Note: the PDK is modified. The flow below ran on ASAP7 with modified .lib files, in which the cells' delays, pin capacitances and power were randomly rescaled. The results are therefore not those of the original ASAP7. The other PDK files (.lef, .gds, wire RC) are unchanged.

**src/rtl/button_reset_conditioner.sv**
```systemverilog
// rtl/button_reset_conditioner.sv - button synchroniser/debouncer and CLK_CPU-aligned stretched CPU reset
module button_reset_conditioner #(
  parameter int NUM_BUTTONS     = 2,
  parameter int DEBOUNCE_CYCLES = 1000000,
  parameter int STRETCH_CYCLES  = 50000,
  parameter int CNT_W           = 20,
  parameter int STR_W           = 16
) (
  input  logic                   CLK_100MHz,
  input  logic                   RESET_N,
  input  logic                   CLK_CPU,
  input  logic [NUM_BUTTONS-1:0] BUT,
  output logic [NUM_BUTTONS-1:0] BUT_LEVEL,
  output logic [NUM_BUTTONS-1:0] BUT_PRESS,
  output logic [NUM_BUTTONS-1:0] BUT_RELEASE,
  output logic                   CPU_RESET
);

  localparam logic [CNT_W-1:0] DB_LAST = CNT_W'(DEBOUNCE_CYCLES - 1);
  localparam logic [STR_W-1:0] STR_MAX = STR_W'(STRETCH_CYCLES);

  for (genvar i = 0; i < NUM_BUTTONS; i++) begin : g_btn
    logic             sync1;
    logic             sync2;
    logic             s;
    logic             level;
    logic             commit;
    logic             prs_pulse;
    logic             rel_pulse;
    logic [CNT_W-1:0] cnt;

    // Pins idle high, so the synchroniser resets to 1 and no edge is seen on reset exit.
    assign s      = ~sync2;
    assign commit = (s != level) && (cnt == DB_LAST);

    always_ff @(posedge CLK_100MHz or negedge RESET_N) begin
      if (!RESET_N) begin
        sync1     <= 1'b1;
        sync2     <= 1'b1;
        level     <= 1'b0;
        cnt       <= '0;
        prs_pulse <= 1'b0;
        rel_pulse <= 1'b0;
      end else begin
        sync1     <= BUT[i];
        sync2     <= sync1;
        prs_pulse <= commit && s;
        rel_pulse <= commit && !s;
        if ((s == level) || commit) begin
          cnt <= '0;
        end else begin
          cnt <= cnt + CNT_W'(1);
        end
        if (commit) begin
          level <= s;
        end
      end
    end

    assign BUT_LEVEL[i]   = level;
    assign BUT_PRESS[i]   = prs_pulse;
    assign BUT_RELEASE[i] = rel_pulse;
  end

  typedef enum logic [1:0] {
    ST_POR,
    ST_RUN,
    ST_HELD,
    ST_STRETCH
  } state_t;

  state_t           state;
  state_t           state_nxt;
  logic [STR_W-1:0] str_cnt;
  logic [STR_W-1:0] str_cnt_nxt;
  logic             any_pressed;

  assign any_pressed = |BUT_LEVEL;

  always_comb begin
    state_nxt   = state;
    str_cnt_nxt = str_cnt;
    case (state)
      ST_POR, ST_STRETCH: begin
        if (any_pressed) begin
          state_nxt   = ST_HELD;
          str_cnt_nxt = '0;
        end else if (str_cnt == STR_MAX) begin
          // Leave reset only on a CPU enable so the CPU starts on an instruction boundary.
          if (CLK_CPU) begin
            state_nxt = ST_RUN;
          end
        end else begin
          str_cnt_nxt = str_cnt + STR_W'(1);
        end
      end
      ST_RUN: begin
        if (any_pressed) begin
          state_nxt = ST_HELD;
        end
      end
      ST_HELD: begin
        str_cnt_nxt = '0;
        if (!any_pressed) begin
          state_nxt = ST_STRETCH;
        end
      end
      default: begin
        state_nxt   = ST_POR;
        str_cnt_nxt = '0;
      end
    endcase
  end

  always_ff @(posedge CLK_100MHz or negedge RESET_N) begin
    if (!RESET_N) begin
      state     <= ST_POR;
      str_cnt   <= '0;
      CPU_RESET <= 1'b1;
    end else begin
      state     <= state_nxt;
      str_cnt   <= str_cnt_nxt;
      CPU_RESET <= (state_nxt != ST_RUN);
    end
  end

endmodule

```
**config.mk**
```make
export PLATFORM = asap7
export DESIGN_NAME = button_reset_conditioner
export DESIGN_NICKNAME = d
export VERILOG_FILES = /design/src/rtl/button_reset_conditioner.sv
export SDC_FILE = /design/constraint.sdc
export NUM_CORES = 1
export LEC_CHECK = 0
export BUFFER_PORTS_ARGS = -buffer_cell BUFx4_ASAP7_75t_R
export CORE_UTILIZATION = 60
export CORNER = TC
export CTS_CLUSTER_SIZE = 25
export DETAILED_ROUTE_END_ITERATION = 7
export PLACE_DENSITY = 0.91
export RECOVER_POWER = 50
export SETUP_SLACK_MARGIN = 50.0
export SYNTH_ARGS = -nofsm -noshare
export SYNTH_HDL_FRONTEND = slang
export SYNTH_SLANG_ARGS = --single-unit
export TC_NLDM_LIB_FILES = /design/modified/asap7sc7p5t_AO_RVT_TT_nldm_211120.lib /design/modified/asap7sc7p5t_INVBUF_RVT_TT_nldm_220122.lib /design/modified/asap7sc7p5t_OA_RVT_TT_nldm_211120.lib /design/modified/asap7sc7p5t_SIMPLE_RVT_TT_nldm_211120.lib /design/modified/asap7sc7p5t_SEQ_RVT_TT_nldm_220123.lib
```
**constraint.sdc**
```tcl
# times in ps, capacitances in fF
create_clock -name CLK_100MHz -period 450 [get_ports CLK_100MHz]
set_clock_uncertainty 15 [all_clocks]
set_input_delay 45 -clock CLK_100MHz [delete_from_list [all_inputs] [get_ports CLK_100MHz]]
set_output_delay 45 -clock CLK_100MHz [all_outputs]
set_load 0.5 [all_outputs]
```
**asap7_excerpts/config.mk**
```make
# Excerpt of asap7/config.mk
# A value set with ?= is a default, which the design's own settings replace.
export DONT_USE_CELLS          = *x1p*_ASAP7* *xp*_ASAP7*
export DONT_USE_CELLS          += SDF* ICG*
export PLACE_DENSITY ?= 0.60
export MIN_ROUTING_LAYER       ?= M2
export MIN_CLK_ROUTING_LAYER   ?= M4
export MAX_ROUTING_LAYER       ?= M7
```
**asap7_excerpts/tech.lef**
```lef
# Excerpt of asap7/lef/asap7_tech_1x_201209.lef
LAYER M1
  TYPE ROUTING ;
  DIRECTION VERTICAL ;
  PITCH 0.036 ;
  WIDTH 0.018 ;
END M1
LAYER M2
  TYPE ROUTING ;
  DIRECTION HORIZONTAL ;
  WIDTH 0.018 ;
  PITCH 0.045 0.036 ;
END M2
LAYER M3
  TYPE ROUTING ;
  DIRECTION VERTICAL ;
  PITCH 0.036 ;
  WIDTH 0.018 ;
END M3
LAYER M4
  TYPE ROUTING ;
  DIRECTION HORIZONTAL ;
  PITCH 0.048 ;
  WIDTH 0.024 ;
END M4
LAYER M5
  TYPE ROUTING ;
  DIRECTION VERTICAL ;
  PITCH 0.048 ;
  WIDTH 0.024 ;
END M5
LAYER M6
  TYPE ROUTING ;
  DIRECTION HORIZONTAL ;
  PITCH 0.064 ;
  WIDTH 0.032 ;
END M6
LAYER M7
  TYPE ROUTING ;
  DIRECTION VERTICAL ;
  PITCH 0.064 ;
  WIDTH 0.032 ;
  TYPE ROUTING ;
  DIRECTION VERTICAL ;
END M7
# Excerpt of asap7/lef/asap7sc7p5t_28_R_1x_220121a.lef
SITE asap7sc7p5t
  CLASS CORE ;
  SIZE 0.054 BY 0.270 ;
END asap7sc7p5t
```
**asap7_excerpts/setRC.tcl**
```tcl
# Excerpt of asap7/setRC.tcl
# kohm/um and fF/um, for estimates until the routed wires are extracted.
set_layer_rc -layer M2 -resistance 4.62311E-02 -capacitance 1.84542E-01
set_layer_rc -layer M3 -resistance 3.63251E-02 -capacitance 1.53955E-01
set_layer_rc -layer M4 -resistance 2.03083E-02 -capacitance 1.89434E-01
set_layer_rc -layer M5 -resistance 1.93005E-02 -capacitance 1.71593E-01
set_layer_rc -layer M6 -resistance 1.18619E-02 -capacitance 1.76146E-01
set_layer_rc -layer M7 -resistance 1.25311E-02 -capacitance 1.47030E-01
set_wire_rc -signal -resistance 3.23151E-02 -capacitance 1.73323E-01
set_wire_rc -clock -resistance 5.13971E-02 -capacitance 1.44549E-01
```
**asap7_excerpts/modified/cells.lib**
```liberty
/* Modified .lib (not the original ASAP7 values) */
/* An excerpt, not the whole library; the values are the modified ones that the flow read. Cells:
   for some kinds of gate, the type with the most total area after synthesis (run 1). Some cells of
   the worst setup path after synthesis (run 1) are included. Delay tables are given for some arcs
   of that path, cut to the rows and columns near its slews and loads. The other tables are samples,
   cut to their first index points. All files have the units and conditions of the first. Everything
   else is left out. */
/* /design/modified/asap7sc7p5t_AO_RVT_TT_nldm_211120.lib (modified) */
library (asap7sc7p5t_AO_RVT_TT_nldm_211120) {
  delay_model : table_lookup;
  capacitive_load_unit (1,ff);
  leakage_power_unit : "1pW";
  time_unit : "1ps";
  voltage_unit : "1V";
  nom_voltage : 0.7;
  lu_table_template (delay_template_7x7_x1) {
    variable_1 : input_net_transition;
    variable_2 : total_output_net_capacitance;
  }
  cell (AO21x1_ASAP7_75t_R) {
    area : 0.08748;
    leakage_power () {
      value : 219.613;
    }
    pin (Y) {
      direction : output;
      function : "(A1 * A2) + (B)";
      timing () {
        related_pin : "A1";
        timing_sense : positive_unate;
        timing_type : combinational;
        cell_rise (delay_template_7x7_x1) {
          index_1 ("5, 10");
          index_2 ("0.72, 1.44, 2.88");
          values ( \
            "23.3916, 27.9828, 36.3254", \
            "24.9459, 29.5349, 37.8699" \
          );
        }
      }
    }
    pin (A1) {
      direction : input;
      capacitance : 0.378097;
    }
    pin (A2) {
      direction : input;
      capacitance : 0.387614;
    }
    pin (B) {
      direction : input;
      capacitance : 0.388101;
    }
  }
}
/* /design/modified/asap7sc7p5t_INVBUF_RVT_TT_nldm_220122.lib (modified) */
library (asap7sc7p5t_INVBUF_RVT_TT_nldm_211120) {
  lu_table_template (delay_template_7x7_x1) {
    variable_1 : input_net_transition;
    variable_2 : total_output_net_capacitance;
  }
  cell (BUFx2_ASAP7_75t_R) {
    area : 0.0729;
    leakage_power () {
      value : 237.381;
    }
    pin (Y) {
      direction : output;
      function : "A";
    }
    pin (A) {
      direction : input;
      capacitance : 0.475508;
    }
  }
  cell (BUFx3_ASAP7_75t_R) {
    area : 0.08748;
    pin (Y) {
      direction : output;
      function : "A";
      timing () {
        related_pin : "A";
        timing_sense : positive_unate;
        timing_type : combinational;
        cell_fall (delay_template_7x7_x1) {
          index_1 ("5, 10, 20");
          index_2 ("2.88, 5.76");
          values ( \
            "16.414, 19.6841", \
            "17.8928, 21.1615", \
            "21.0857, 24.3363" \
          );
        }
      }
    }
    pin (A) {
      direction : input;
      capacitance : 0.560335;
    }
  }
  cell (INVx1_ASAP7_75t_R) {
    area : 0.04374;
    leakage_power () {
      value : 84.9236;
    }
    pin (Y) {
      direction : output;
      function : "!A";
      timing () {
        related_pin : "A";
        timing_sense : negative_unate;
        timing_type : combinational;
        cell_rise (delay_template_7x7_x1) {
          index_1 ("5, 10, 20");
          index_2 ("0.72, 1.44");
          values ( \
            "6.69994, 9.54601", \
            "8.43838, 11.2674", \
            "11.2454, 14.8105" \
          );
        }
      }
    }
    pin (A) {
      direction : input;
      capacitance : 0.42775;
    }
  }
}
/* /design/modified/asap7sc7p5t_OA_RVT_TT_nldm_211120.lib (modified) */
library (asap7sc7p5t_OA_RVT_TT_nldm_211120) {
  lu_table_template (delay_template_7x7_x1) {
    variable_1 : input_net_transition;
    variable_2 : total_output_net_capacitance;
  }
  cell (OAI21x1_ASAP7_75t_R) {
    area : 0.11664;
    leakage_power () {
      value : 152.693;
    }
    pin (Y) {
      direction : output;
      function : "(!A1 * !A2) + (!B)";
      timing () {
        related_pin : "A2";
        timing_sense : negative_unate;
        timing_type : combinational;
        cell_rise (delay_template_7x7_x1) {
          index_1 ("20, 40");
          index_2 ("0.72, 1.44");
          values ( \
            "18.8305, 22.8876", \
            "23.6353, 28.4778" \
          );
        }
      }
    }
    pin (A1) {
      direction : input;
      capacitance : 0.990036;
    }
    pin (A2) {
      direction : input;
      capacitance : 0.847722;
    }
    pin (B) {
      direction : input;
      capacitance : 1.11311;
    }
  }
}
/* /design/modified/asap7sc7p5t_SIMPLE_RVT_TT_nldm_211120.lib (modified) */
library (asap7sc7p5t_SIMPLE_RVT_TT_nldm_211120) {
  lu_table_template (delay_template_7x7_x1) {
    variable_1 : input_net_transition;
    variable_2 : total_output_net_capacitance;
  }
  power_lut_template (power_template_7x7_x1) {
    variable_1 : input_transition_time;
    variable_2 : total_output_net_capacitance;
  }
  cell (AND3x1_ASAP7_75t_R) {
    area : 0.08748;
    leakage_power () {
      value : 182.376;
    }
    pin (Y) {
      direction : output;
      function : "(A * B * C)";
      internal_power () {
        related_pin : "C";
        rise_power (power_template_7x7_x1) {
          index_1 ("5, 10");
          index_2 ("0.72, 1.44, 2.88");
          values ( \
            "0.0923038, 0.0963302, 0.100658", \
            "0.0892685, 0.0931104, 0.097464" \
          );
        }
      }
    }
    pin (A) {
      direction : input;
      capacitance : 0.448214;
    }
    pin (B) {
      direction : input;
      capacitance : 0.420291;
    }
    pin (C) {
      direction : input;
      capacitance : 0.41974;
    }
  }
  cell (AND3x2_ASAP7_75t_R) {
    area : 0.10206;
    pin (Y) {
      direction : output;
      function : "(A * B * C)";
      timing () {
        related_pin : "C";
        timing_sense : positive_unate;
        timing_type : combinational;
        cell_rise (delay_template_7x7_x1) {
          index_1 ("20, 40");
          index_2 ("1.44, 2.88");
          values ( \
            "32.4773, 36.8683", \
            "35.7844, 40.2254" \
          );
        }
      }
    }
    pin (A) {
      direction : input;
      capacitance : 0.448748;
    }
    pin (B) {
      direction : input;
      capacitance : 0.418612;
    }
    pin (C) {
      direction : input;
      capacitance : 0.443927;
    }
  }
  cell (NAND2x1_ASAP7_75t_R) {
    area : 0.08748;
    leakage_power () {
      value : 145.977;
    }
    pin (Y) {
      direction : output;
      function : "(!A) + (!B)";
      timing () {
        related_pin : "A";
        timing_sense : negative_unate;
        timing_type : combinational;
        cell_rise (delay_template_7x7_x1) {
          index_1 ("5, 10, 20");
          index_2 ("0.72, 1.44, 2.88");
          values ( \
            "9.54693, 12.274, 17.593", \
            "11.1251, 13.9417, 19.2429", \
            "14.4906, 17.2541, 22.6211" \
          );
        }
      }
      internal_power () {
        related_pin : "B";
        rise_power (power_template_7x7_x1) {
          index_1 ("5, 10");
          index_2 ("0.72, 1.44");
          values ( \
            "0.170628, 0.177415", \
            "0.163915, 0.169233" \
          );
        }
      }
    }
    pin (A) {
      direction : input;
      capacitance : 0.881263;
    }
    pin (B) {
      direction : input;
      capacitance : 0.881395;
    }
  }
  cell (NOR2x1_ASAP7_75t_R) {
    area : 0.08748;
    leakage_power () {
      value : 79.6009;
    }
    pin (Y) {
      direction : output;
      function : "(!A * !B)";
      timing () {
        related_pin : "A";
        timing_sense : negative_unate;
        timing_type : combinational;
        cell_rise (delay_template_7x7_x1) {
          index_1 ("5, 10, 20");
          index_2 ("0.72, 1.44");
          values ( \
            "11.4902, 14.9637", \
            "13.3517, 16.8526", \
            "16.3073, 20.2029" \
          );
        }
      }
    }
    pin (A) {
      direction : input;
      capacitance : 0.771047;
    }
    pin (B) {
      direction : input;
      capacitance : 0.783229;
    }
  }
  cell (OR3x1_ASAP7_75t_R) {
    area : 0.08748;
    leakage_power () {
      value : 155.095;
    }
    pin (Y) {
      direction : output;
      function : "(A) + (B) + (C)";
    }
    pin (A) {
      direction : input;
      capacitance : 0.443632;
    }
    pin (B) {
      direction : input;
      capacitance : 0.414797;
    }
    pin (C) {
      direction : input;
      capacitance : 0.415011;
    }
  }
  cell (OR5x1_ASAP7_75t_R) {
    area : 0.11664;
    pin (Y) {
      direction : output;
      function : "(A) + (B) + (C) + (D) + (E)";
      timing () {
        related_pin : "E";
        timing_sense : positive_unate;
        timing_type : combinational;
        cell_fall (delay_template_7x7_x1) {
          index_1 ("10, 20, 40, 80, 160");
          index_2 ("0.72, 1.44, 2.88");
          values ( \
            "40.0159, 43.9039, 50.1697", \
            "41.6367, 45.5292, 51.7899", \
            "44.415, 48.3193, 54.5711", \
            "48.5836, 52.5601, 58.8992", \
            "53.9369, 58.0964, 64.6241" \
          );
        }
      }
    }
    pin (A) {
      direction : input;
      capacitance : 0.387496;
    }
    pin (B) {
      direction : input;
      capacitance : 0.35225;
    }
    pin (C) {
      direction : input;
      capacitance : 0.351004;
    }
    pin (D) {
      direction : input;
      capacitance : 0.351477;
    }
    pin (E) {
      direction : input;
      capacitance : 0.379458;
    }
  }
  cell (TIEHIx1_ASAP7_75t_R) {
    area : 0.04374;
    leakage_power () {
      value : 1.62214;
    }
    pin (H) {
      direction : output;
      function : "1";
    }
  }
  cell (XOR2x2_ASAP7_75t_R) {
    area : 0.16038;
    leakage_power () {
      value : 289.547;
    }
    pin (Y) {
      direction : output;
      function : "(A * !B) + (!A * B)";
      timing () {
        related_pin : "A";
        timing_sense : positive_unate;
        timing_type : combinational;
        when : "!B";
        cell_rise (delay_template_7x7_x1) {
          index_1 ("5, 10");
          index_2 ("1.44, 2.88");
          values ( \
            "21.9495, 25.672", \
            "23.0989, 26.8189" \
          );
        }
      }
    }
    pin (A) {
      direction : input;
      capacitance : 0.79192;
    }
    pin (B) {
      direction : input;
      capacitance : 0.835947;
    }
  }
}
/* /design/modified/asap7sc7p5t_SEQ_RVT_TT_nldm_220123.lib (modified) */
library (asap7sc7p5t_SEQ_RVT_TT_nldm_220123) {
  lu_table_template (delay_template_7x7) {
    variable_1 : input_net_transition;
    variable_2 : total_output_net_capacitance;
  }
  power_lut_template (passive_power_template_7x1) {
    variable_1 : input_transition_time;
  }
  cell (DFFASRHQNx1_ASAP7_75t_R) {
    area : 0.37908;
    leakage_power () {
      value : 473.23;
    }
    pin (QN) {
      direction : output;
      function : "IQN";
      timing () {
        related_pin : "CLK";
        timing_sense : non_unate;
        timing_type : rising_edge;
        cell_fall (delay_template_7x7) {
          index_1 ("5, 10, 20");
          index_2 ("1.44, 2.88, 5.76, 11.52");
          values ( \
            "83.1302, 96.119, 115.323, 146.232", \
            "85.5968, 98.5919, 117.796, 148.711", \
            "90.4002, 103.398, 122.605, 153.523" \
          );
        }
      }
    }
    pin (CLK) {
      direction : input;
      capacitance : 0.416609;
      internal_power () {
        when : "(!D * !RESETN * !SETN * !QN)";
        rise_power (passive_power_template_7x1) {
          index_1 ("5, 10, 20");
          values ( \
            "0.400521, 0.396162, 0.388842" \
          );
        }
      }
    }
    pin (D) {
      direction : input;
      capacitance : 0.505511;
    }
    pin (RESETN) {
      direction : input;
      capacitance : 0.665811;
    }
    pin (SETN) {
      direction : input;
      capacitance : 0.971505;
    }
    ff (IQN,IQNN) {
      clear : "!SETN";
      clocked_on : "CLK";
      next_state : "!D";
      preset : "!RESETN";
    }
  }
}
```
(results with the modified .lib)
=== Word level (Yosys, flattened, before mapping) ===
Cells that the tools add are included.

* Register bits after elaboration: 69
* Bits of input ports: 5
* Output and inout port bits: 7

* $add $sub $neg: 3
* Equal/unequal tests: 12
* Mux-type cells: 11
* Bitwise operators: 2
* Reductions and logical operators: 13

{| class="wikitable"
|+ Operators by type and width
! operator !! count
|-
| 20-bit by 1-bit adder with 20-bit output, second input constant || 2
|-
| 20-bit == test, second input constant || 2
|-
| 20-bit two-way mux || 2
|-
| 16-bit two-way mux || 2
|-
| 16-bit one-hot mux with 2 select lines || 1
|-
| 16-bit by 1-bit adder with 16-bit output, second input constant || 1
|-
| 16-bit == test, second input constant || 1
|-
| 2-bit two-way mux || 5
|-
| 1-bit logical AND || 6
|-
| 2-bit one-hot mux with 3 select lines || 1
|-
| 2-bit == test, second input constant || 2
|-
| 2-bit OR reduction || 2
|-
| 3-bit inequality test, second input constant || 1
|-
| 1-bit == test || 2
|-
| 2-bit by 1-bit == test with 1-bit output, second input constant || 1
|-
| 2-bit logical NOT || 1
|-
| 1-bit logical OR || 2
|-
| 1-bit inequality test || 2
|-
| 2-bit by 1-bit inequality test with 1-bit output, second input constant || 1
|-
| 1-bit NOT || 2
|-
| 2-bit AND reduction || 1
|-
| 2-bit nonzero test || 1
|}

=== Longest topological paths before layout ===
Gate-level depths: netlist (run 1).

* Depth in word-level cells: 5
* Gate-level depth with buffers: 8
* Depth with buffers taken out: 5

=== Least setup slack after synthesis (run 1) ===
Ideal clock, no wire load.

* Path type: register to register
* Start: register g_btn[1].cnt[0]
* End: register g_btn[1].cnt[16]
* Setup time: 28.7 ps
* Arrival time: 309.7 ps
* Setup slack: 96.6 ps
* Cell stages (with the launch flop): 7
* Path buffers: 1
* Clock period less this slack: 353.4 ps
* Cells stage by stage: DFFASRHQNx1 -> OR5x1 -> OR5x1 -> BUFx3 -> OR5x1 -> OAI21x1 -> AND3x2

* Word-level cells in the longest chain between the ends: 4
* Elaborated cells on any way between the ends: 5

{| class="wikitable"
|+ Ends and longest elaborated chain
! item !! line !! text
|-
| from (decl) || 30 || <nowiki>logic [CNT_W-1:0] cnt;</nowiki>
|-
| from (signal assigned) || 52 || <nowiki>cnt <= cnt + CNT_W'(1);</nowiki>
|-
| branches (longest 3 deep; another with 20-bit by 1-bit adder with 20-bit output) || -- ||
|-
| 20-bit two-way mux * || 49 || <nowiki>if ((s == level) || commit) begin</nowiki>
|}

Mark *: on every way between the ends.
A chain may end at the register's enable or synchronous reset.

=== Worst setup path in the final report (run 1) ===
Same ends and word-level chain as after synthesis.

=== The excerpt's cells in the synthesized netlist (run 1) ===
{| class="wikitable"
|+ Instances and area
! cell type !! count !! area of all instances (um^2)
|-
| DFFASRHQNx1 || 69 || 26.157
|-
| AND3x1 || 38 || 3.324
|-
| NAND2x1 || 28 || 2.449
|-
| OR3x1 || 21 || 1.837
|-
| XOR2x2 || 11 || 1.764
|-
| OAI21x1 || 15 || 1.750
|-
| BUFx2 || 23 || 1.677
|-
| INVx1 || 31 || 1.356
|-
| NOR2x1 || 12 || 1.050
|-
| OR5x1 || 7 || 0.816
|-
| AO21x1 || 8 || 0.700
|-
| AND3x2 || 1 || 0.102
|-
| BUFx3 || 1 || 0.087
|-
| TIEHIx1 || 1 || 0.044
|-
| types not in the excerpt (15) || 75 || 7.888
|-
| total || 341 || 51.001
|}

=== Slew, load and delay along the worst setup path after synthesis (run 1) ===
Ideal clock, no wire load.

* Path type: register to register
* Clock arrival at the launching flip-flop: 0.0 ps

{| class="wikitable"
|+ Arc by arc
! cell type !! timing arc !! transitions !! input slew (ps) !! load (fF) !! arc delay (ps)
|-
| DFFASRHQNx1 || CLK to QN || rise to fall || 0.0 || 2.92 || 93.9
|-
| OR5x1 || E to Y || fall to fall || 54.9 || 2.87 || 56.2
|-
| OR5x1 || D to Y || fall to fall || 27.3 || 0.56 || 41.4
|-
| BUFx3 || A to Y || fall to fall || 13.2 || 3.73 || 19.9
|-
| OR5x1 || E to Y || fall to fall || 11.4 || 2.56 || 49.0
|-
| OAI21x1 || A2 to Y || fall to rise || 25.7 || 0.44 || 18.6
|-
| AND3x2 || C to Y || rise to rise || 27.2 || 0.51 || 30.8
|}

* Arrival time: 309.7 ps
* Required time: 406.3 ps
* Setup slack: 96.6 ps

(results with the modified .lib)
==> flow_summary.ini, run 1 <==
[setup_path]
worstPathMaxFanout = 8
crit_top_cell = OR5x1
reg2reg_slack_ps = 80
crit_chain = OR5x1 > OR5x1 > OR5x1 > OAI21x1 > AND3x2
timing.rr.start = g_btn[1].cnt[0]
worstRegToRegCells = 5
critPathLaunchType = flop
critical_path.slowest_cell = DFFASRHQNx1
end_kind = flop
crit_buf_inv = 0
worst_ep_required_time_ps = 467
path_class = reg -> reg
r2r_end = g_btn[1].cnt[16]
cp_slowest_stage_delay_ps = 110
crit_arrival_ps = 387
cp_top_family = simple AND/OR/NAND/NOR gates

[clocking]
insertion_delay_ps = 54
cts_tree = done
cts.root.buffer_cell = BUFx2
h-tree-depth = 3
clk_path_buf_depth = 2
clkSlewWorstSetupHoldPaths_ps = 33
cts_buffers = 9
clkSinkCount = 69
cts_resized = 0

[timing]
hold_viol_final = 0
grt_setup_unrepaired = no
max-slew-margin-rel_pct = 27.5
tns_ps = 0
period_needed_ps = 370
hold_ws_ps = 9.50
setup_ws_ps = 80.0
worst_pin_slew_ps = 232
max_freq_mhz = 2700
drv_slew = 0
finalSetupViolations = 0
finalCritPeriodShare_pct = 82.2

[logic_synthesis]
ys_ff_latch = 69
yosysWarnings = 1
synthCells = 341
yosysTopAreaCell = DFFASRHQNx1
ys_types = 29
synth_area_um2 = 51.0
synthFlopType = DFFASRHQNx1
synth-async-reset-ratio_pct = 100
ys_seq_area_share_pct = 51.3
synth.top_cell.area_share_pct = 51.3
ys_top_cells_by_area = DFFASRHQNx1 51%, AND3x1 6.5%, NAND2x1 4.8%
synth_area_per_cell_um2 = 0.150

[place]
dpl.hpwl_um = 526
gp_congestion = 0.542
dp_cells = 462
port_buffers = 11
dp_slack_ps = 84.1

[layout]
layout-drive-gt1-share_pct = 21.5
fill_cells = 387
nNetsFinal = 423
area_growth_pct = 14.8
diodes = 0
final_cell_mix = 69 x DFFASRHQNx1, 69 x TIEHIx1, 38 x AND3x1
instances_no_fill = 489

[worst_hold_path]
worstHoldEndpoint = g_btn[1].sync1
min_path_cells = 4
hp-start = BUT[1]
hold_class = in -> reg

[routing]
highest_layer = M5
wirelength_um = 768
routedWlPerCell_um = 1.57
vias = 3216
ant_nets = 0
drc_errors = 0
drt-pass1-iter-count = 3
route.m3.wl_um = 410
wirelength_m2_um = 269
drt_iter0_drc = 140
dr_wl_m4_um = 68
avgViaCountPerCell = 6.58

[floorplanning]
row_count = 33
die_area_um2 = 126
die_h_um = 11.2
core_area_um2 = 81.8
initial_core_util_pct = 62.4
pin_count = 12
fp.dieW_um = 11.2

[global_route]
grt_pass1_wl_um = 1310
grt_pass1_vias = 3004
track_usage_pct = 8.01
grt_start_max_net_pins = 65
gr-total-overflow = 0

[job]
cap_viol_max_count = 0

[pwr]
power.density_nw_per_um2 = 5250
irDropWorstVdd_uv = 3260
p_leak_uw = 0.0662

[outcome]
status = completed
==> worst max path at each step <==
stage | from | endpoint | slack, ps | cells after the start
after CTS | g_btn[1].cnt[0] | g_btn[1].cnt[16] | 79 | 5
after global placement | g_btn[1].cnt[0] | g_btn[1].cnt[16] | 90 | 5
after global routing | g_btn[1].cnt[0] | g_btn[1].cnt[16] | 68 | 5
final | g_btn[1].cnt[0] | g_btn[1].cnt[16] | 80 | 5
after detailed placement | g_btn[1].cnt[0] | g_btn[1].cnt[16] | 84 | 5
after floorplan | g_btn[1].cnt[0] | g_btn[1].cnt[16] | 97 | 6
==> synthesized netlist by cell type, types with 8 or more instances <==
cell type and number:
AND2x2 20, BUFx2 23, OR2x2 12, DFFASRHQNx1 69
INVx1 31, AND3x1 38, OR4x1 16, AO21x1 8
NOR2x1 12, OR3x1 21, XOR2x2 11, NAND2x1 28
OAI21x1 15
==> stage by stage <==
step           utilization, %  power [uW]  cell area [um^2]
3_3_place_gp             67.6         182              55.3
5_1_grt                  71.6         316              58.5
2_1_floorplan               -         178              54.0
3_5_place_dp             67.6         183              55.3
4_1_cts                  71.6         308              58.5
6_report                 71.6         307              58.5
==> registers in the layout, indices dropped and copies added, names as in the netlist <==
register	flops
g_btn.cnt	40
str_cnt	16
g_btn.level	2
g_btn.prs_pulse	2
g_btn.rel_pulse	2
g_btn.sync1	2
g_btn.sync2	2
state	2
CPU_RESET	1
==> worst min-delay path: cells and delay by family <==
family / cells / cell delay [ps]
buf+inv: 4 / 63
==> timing repair <==
item	in CTS	in global routing
setup buffers	0	0
hold endpoints to repair	66	0
hold buffers	11	0
==> area by class of cell <==
cell class / instances / area (um^2) / area share, %
tie cells: 69 / 3.02 / 5.16
clock buffers: 12 / 1.62 / 2.77
multi-input cells: 216 / 21.7 / 37.0
clock inverters: 4 / 0.846 / 1.44
flip-flops and latches: 69 / 26.2 / 44.7
well taps: 66 / 1.92 / 3.29
inverters: 31 / 1.36 / 2.32
repair buffers: 22 / 1.92 / 3.29
==> per-layer routing <==
| metal | up-vias | global-route usage [%] |
|---|---|---|
| M7 | - | 0 |
| M6 | 0 | 0 |
| M5 | 0 | 2.58 |
| M4 | 18 | 2.39 |
| M3 | 181 | 17.2 |
| M2 | 1784 | 17.0 |
| M1 | 1233 | - |
==> logic make-up after synthesis <==
family	share of synthesized area, %
and+or+nand+nor	30.1
DFF	51.3
buffers and inverters	6.12
AOI/OAI and AO/OA	7.35
xor gates and xnor gates	5.06
other	0.0858
==> report_power, final <==
part	switching (uW)	internal [uW]	total (uW)
logic	9.84	5.51	15.4
registers	1.80	162	163
clock network	64.8	63.7	128
Note: power is estimated with default switching activity, not from simulation.
==> run 2, diff against run 1 <==
--- a/config.mk
+++ b/config.mk
@@ -6,11 +6,11 @@
 export NUM_CORES = 1
 export LEC_CHECK = 0
 export BUFFER_PORTS_ARGS = -buffer_cell BUFx4_ASAP7_75t_R
-export CORE_UTILIZATION = 60
+export CORE_UTILIZATION = 56
 export CORNER = TC
 export CTS_CLUSTER_SIZE = 25
 export DETAILED_ROUTE_END_ITERATION = 7
-export PLACE_DENSITY = 0.91
+export PLACE_DENSITY = 0.9
 export RECOVER_POWER = 50
 export SETUP_SLACK_MARGIN = 50.0
 export SYNTH_ARGS = -nofsm -noshare
==> constraint.sdc (replaced) <==
# times in ps, capacitances in fF
create_clock -name CLK_100MHz -period 300 [get_ports CLK_100MHz]
set_clock_uncertainty 15 [all_clocks]
set_input_delay 30 -clock CLK_100MHz [delete_from_list [all_inputs] [get_ports CLK_100MHz]]
set_output_delay 30 -clock CLK_100MHz [all_outputs]
set_load 0.5 [all_outputs]
(results with the modified .lib)
==> flow_summary.ini, run 2 (same netlist as run 1, synthesis figures left out) <==
[outcome]
status = finished, violations left
violations = setup timing

[timing]
finalCritPeriodShare_pct = 107
setup_ws_ps = -19.9
worst_pin_slew_ps = 239
drv_slew = 0
finalSetupViolations = 40
tns_ps = -431
grt_setup_unrepaired = yes
hold_ws_ps = 5.86
max_freq_mhz = 3130
hold_viol_final = 0
period_needed_ps = 320
max-slew-margin-rel_pct = 25.2

[pwr]
p_leak_uw = 0.114
power.density_nw_per_um2 = 5790
irDropWorstVdd_uv = 3740

[clocking]
cts.root.buffer_cell = BUFx2
clkSinkCount = 69
clk_path_buf_depth = 2
cts_buffers = 9
cts_tree = done
clkSlewWorstSetupHoldPaths_ps = 28
insertion_delay_ps = 55
h-tree-depth = 3

[routing]
drt-pass1-iter-count = 3
ant_nets = 0
wirelength_um = 1240
vias = 4178
routedWlPerCell_um = 2.03
drt_iter0_drc = 70
avgViaCountPerCell = 6.86
drc_errors = 0

[layout]
nNetsFinal = 539
area_growth_pct = 38.7
largest_register = g_btn.cnt
fill_cells = 341
layout_commonest_cell = BUFx3
largest_registers = g_btn.cnt (40), str_cnt (16)
final_cell_mix = 91 x BUFx3, 69 x DFFASRHQNx1, 69 x TIEHIx1
diodes = 0
largest_reg_flops = 40
layout-drive-gt1-share_pct = 39.9

[setup_path]
worstRegToRegCells = 6
crit_chain = OR5x1 > OR5x1 > BUFx3 > OR4x1 > NAND2x1 > AND3x1
r2r_end = g_btn[1].cnt[14]
critPathLaunchType = flop
worst_ep_required_time_ps = 315
crit_top_cell = OR5x1
critical_path.slowest_cell = DFFASRHQNx1
path_class = reg -> reg
worstPathMaxFanout = 5
reg2reg_slack_ps = -20
crit_arrival_ps = 335
timing.rr.start = g_btn[1].cnt[4]
cp_slowest_stage_delay_ps = 90
startpoint = g_btn[1].cnt[4]
end_kind = flop

[global_route]
grt_pass1_wl_um = 1770
track_usage_pct = 10.2
grt_start_max_net_pins = 65
gr-total-overflow = 0
grt_pass1_vias = 3760

[place]
dpl.hpwl_um = 653
port_buffers = 11
gp_congestion = 0.550

[floorplanning]
die_h_um = 11.5
fp.dieW_um = 11.5
initial_core_util_pct = 56.8
pin_count = 12
core_area_um2 = 89.8
row_count = 35
die_area_um2 = 133

[worst_hold_path]
min_path_cells = 4
hp-start = CLK_CPU
worstHoldEndpoint = CPU_RESET
hold_class = in -> reg

[job]
cap_viol_max_count = 0
-- run 2: cell type report --
type / count / area, um^2 / share of cell area [%]
flip-flops and latches: 69 / 26.2 / 37.0
multi-input cells: 217 / 23.6 / 33.3
repair buffers: 137 / 13.2 / 18.6
tie cells: 69 / 3.02 / 4.27
well taps: 70 / 2.04 / 2.88
inverters: 31 / 1.47 / 2.08
clock inverters: 7 / 0.685 / 0.968
clock buffers: 9 / 0.656 / 0.927
-- run 2: repair_timing --
item,4_1_cts,5_1_grt
gates cloned,2,0
pin swaps,48,24
endpoints found under the setup margin,61,65
hold buffers,15,0
gates resized for setup,32,19
setup buffers,26,15
endpoints found under the hold margin,73,0
-- run 2: worst max path at each step --
stage / endpoint / cells past startpoint
floorplan: g_btn[1].cnt[16] / 6
global placement: g_btn[1].cnt[18] / 5
detailed placement: g_btn[1].cnt[16] / 5
CTS: g_btn[1].cnt[18] / 5
global route: g_btn[1].cnt[14] / 6
finish: g_btn[1].cnt[14] / 6
-- run 2: where the power goes --
part / switching (uW) / internal (uW) / total, uW
Clock: 92.2 / 35.3 / 128
Combinational: 20.6 / 17.3 / 38.0
Sequential: 1.30 / 243 / 244
-- run 2: stage by stage --
step	utilization, %	cell area (um^2)	power (uW)	worst slack [ps]	std cells
6_report	78.8	70.8	409	-19.9	609
2_1_floorplan	-	55.0	268	-48.9	409
3_5_place_dp	69.2	62.1	279	-14.7	535
5_1_grt	78.8	70.8	418	-24.6	609
4_1_cts	76.1	68.3	402	-16.3	594
3_3_place_gp	69.2	62.1	278	-8.94	535
-- run 2: critical path: cells and delay by family (launching register included) --
kind,cells,cell delay (ps)
buf+inv,1,23
flops,1,90
simple gates,5,167
-- run 2: metal layers --
metal / track usage, % / vias up / wire [um]
M3: 22.5 / 363 / 694
M1: - / 1466 / -
M7: 0 / - / 0
M6: 0 / 0 / 0
M2: 22.1 / 2317 / 385
M5: 2.01 / 0 / 20
M4: 2.84 / 32 / 137
==> run 3, diff against run 2 <==
--- a/config.mk
+++ b/config.mk
@@ -6,11 +6,11 @@
 export NUM_CORES = 1
 export LEC_CHECK = 0
 export BUFFER_PORTS_ARGS = -buffer_cell BUFx4_ASAP7_75t_R
-export CORE_UTILIZATION = 56
+export CORE_UTILIZATION = 35
 export CORNER = TC
 export CTS_CLUSTER_SIZE = 25
 export DETAILED_ROUTE_END_ITERATION = 7
-export PLACE_DENSITY = 0.9
+export PLACE_DENSITY = 0.66
 export RECOVER_POWER = 50
 export SETUP_SLACK_MARGIN = 50.0
 export SYNTH_ARGS = -nofsm -noshare
==> constraint.sdc (replaced) <==
# times in ps, capacitances in fF
create_clock -name CLK_100MHz -period 280 [get_ports CLK_100MHz]
set_clock_uncertainty 15 [all_clocks]
set_input_delay 28 -clock CLK_100MHz [delete_from_list [all_inputs] [get_ports CLK_100MHz]]
set_output_delay 28 -clock CLK_100MHz [all_outputs]
set_load 2 [all_outputs]
(results with the modified .lib)
==> flow_summary.ini, run 3 (same netlist as run 1, synthesis figures left out) <==
[setup_path]
r2r_end = g_btn[1].cnt[18]
worstRegToRegCells = 5
crit_cells = 5
worst_ep_required_time_ps = 295
critPathLaunchType = flop
reg2reg_slack_ps = -36
worstPathMaxFanout = 4
cp_top_family = simple AND/OR/NAND/NOR gates
critical_path.slowest_cell = DFFASRHQNx1
cp_slowest_stage_delay_ps = 85
path_class = reg -> reg
cp-endpoint = g_btn[1].cnt[18]
timing.rr.start = g_btn[1].cnt[1]
crit_top_cell = OR5x1
crit_arrival_ps = 331
end_kind = flop
crit_buf_inv = 0
crit_chain = OR5x1 > OR5x1 > OR4x1 > XOR2x2 > AND2x2
startpoint = g_btn[1].cnt[1]

[timing]
finalSetupViolations = 50
grt_setup_unrepaired = yes
period_needed_ps = 316
setup_ws_ps = -35.7
hold_viol_final = 0
tns_ps = -694
drv_slew = 0
hold_ws_ps = 8.68
max-slew-margin-rel_pct = 43.8
worst_pin_slew_ps = 180
max_freq_mhz = 3170
finalCritPeriodShare_pct = 113

[floorplanning]
pin_count = 12
die_area_um2 = 198
core_area_um2 = 143
initial_core_util_pct = 35.7
row_count = 44
die_h_um = 14.1
fp.dieW_um = 14.1

[layout]
largest_registers = g_btn.cnt (40), str_cnt (16)
fin_util_pct = 49.5
area_growth_pct = 38.8
regArea_um2 = 26.2
multi_input_area_um2 = 23.0
largest_reg_flops = 40
layout_commonest_cell = BUFx3
final_cell_mix = 104 x BUFx3, 69 x DFFASRHQNx1, 69 x TIEHIx1
nNetsFinal = 546
fill_cells = 710
stdcell_area_um2 = 70.8
diodes = 0
largest_register = g_btn.cnt
layout-drive-gt1-share_pct = 40.4

[place]
dpl.hpwl_um = 651
placed_cell_area_um2 = 64.2
dp_slack_ps = -32.5
port_buffers = 11
gp_congestion = 0.521

[global_route]
grt_pass1_vias = 3586
track_usage_pct = 6.25
gr-total-overflow = 0
grt_pass1_wl_um = 1580
m3_usage_pct = 12.8
grt.busiest_layer = M2
grt_use_m2_pct = 13.8
grt_start_max_net_pins = 46
m4_usage_pct = 1.64

[outcome]
violations = setup timing
status = finished, violations left

[clocking]
cts.root.buffer_cell = BUFx4
cts_buffers = 9
insertion_delay_ps = 53
clkSlewWorstSetupHoldPaths_ps = 18
clk_path_buf_depth = 2
clkSinkCount = 69
h-tree-depth = 3
cts_tree = done

[worst_hold_path]
hold_class = in -> reg
hp-start = CLK_CPU

[routing]
drt_iter0_drc = 117
ant_nets = 0
vias = 3749
routedWlPerCell_um = 1.51
wirelength_um = 953
drt-pass1-iter-count = 2
drc_errors = 0
avgViaCountPerCell = 5.93

[pwr]
p_leak_uw = 0.114
irDropWorstVdd_uv = 2040
power.density_nw_per_um2 = 6330

[job]
cap_viol_max_count = 0
run 3: changes by cell type in the layout (fill, tap and decap cells not counted), sizes merged:
cell / delta
BUF: +7
CKINVDC: -1
INV: -1
run 3: worst register-to-register path: stages (launching register included):
cell and delay, ps:
DFFASRHQNx1 85, OR5x1 47, OR5x1 49, OR4x1 44, XOR2x2 35, AND2x2 19
run 3: area by class of cell:
class	count	area share, %
clock buffer	9	1.30
clock inverter	5	0.433
inverter	31	2.04
multi-input combinational	217	32.4
sequential	69	37.0
tap	88	3.63
tie	69	4.26
timing repair buffer	144	18.9
run 3: worst min path at each step:
stage,endpoint,slack (ps),cells after the start
2_1_floorplan,CPU_RESET,-25,0
3_3_place_gp,str_cnt[3],17,1
3_5_place_dp,str_cnt[3],17,1
4_1_cts,g_btn[0].sync1,0.7,4
5_1_grt,CPU_RESET,5,4
6_report,CPU_RESET,9,4
run 3: layer usage:
layer / up-vias / routed length (um)
M3: 120 / 496
M7: - / 0
M5: 0 / 21
M4: 16 / 59
M1: 1478 / -
M2: 2135 / 377
M6: 0 / 0
run 3: stage by stage:
stage | instances | total power (uW)
finish | 632 | 448
global route | 632 | 463
CTS | 619 | 449
detailed placement | 570 | 299
global placement | 570 | 299
floorplan | 409 | 288
run 3: repair_timing:
item / CTS / global route
setup endpoints to repair: 65 / 67
gates cloned: 3 / 0
pin swaps: 44 / 21
resized for setup: 17 / 15
hold endpoints to repair: 49 / 2
setup buffers: 21 / 11
hold buffers: 11 / 2
run 3: report_power, final:
part	switching, uW	internal [uW]	total [uW]
Clock	90.4	56.9	147
Sequential	1.37	262	263
Combinational	20.3	17.5	37.9
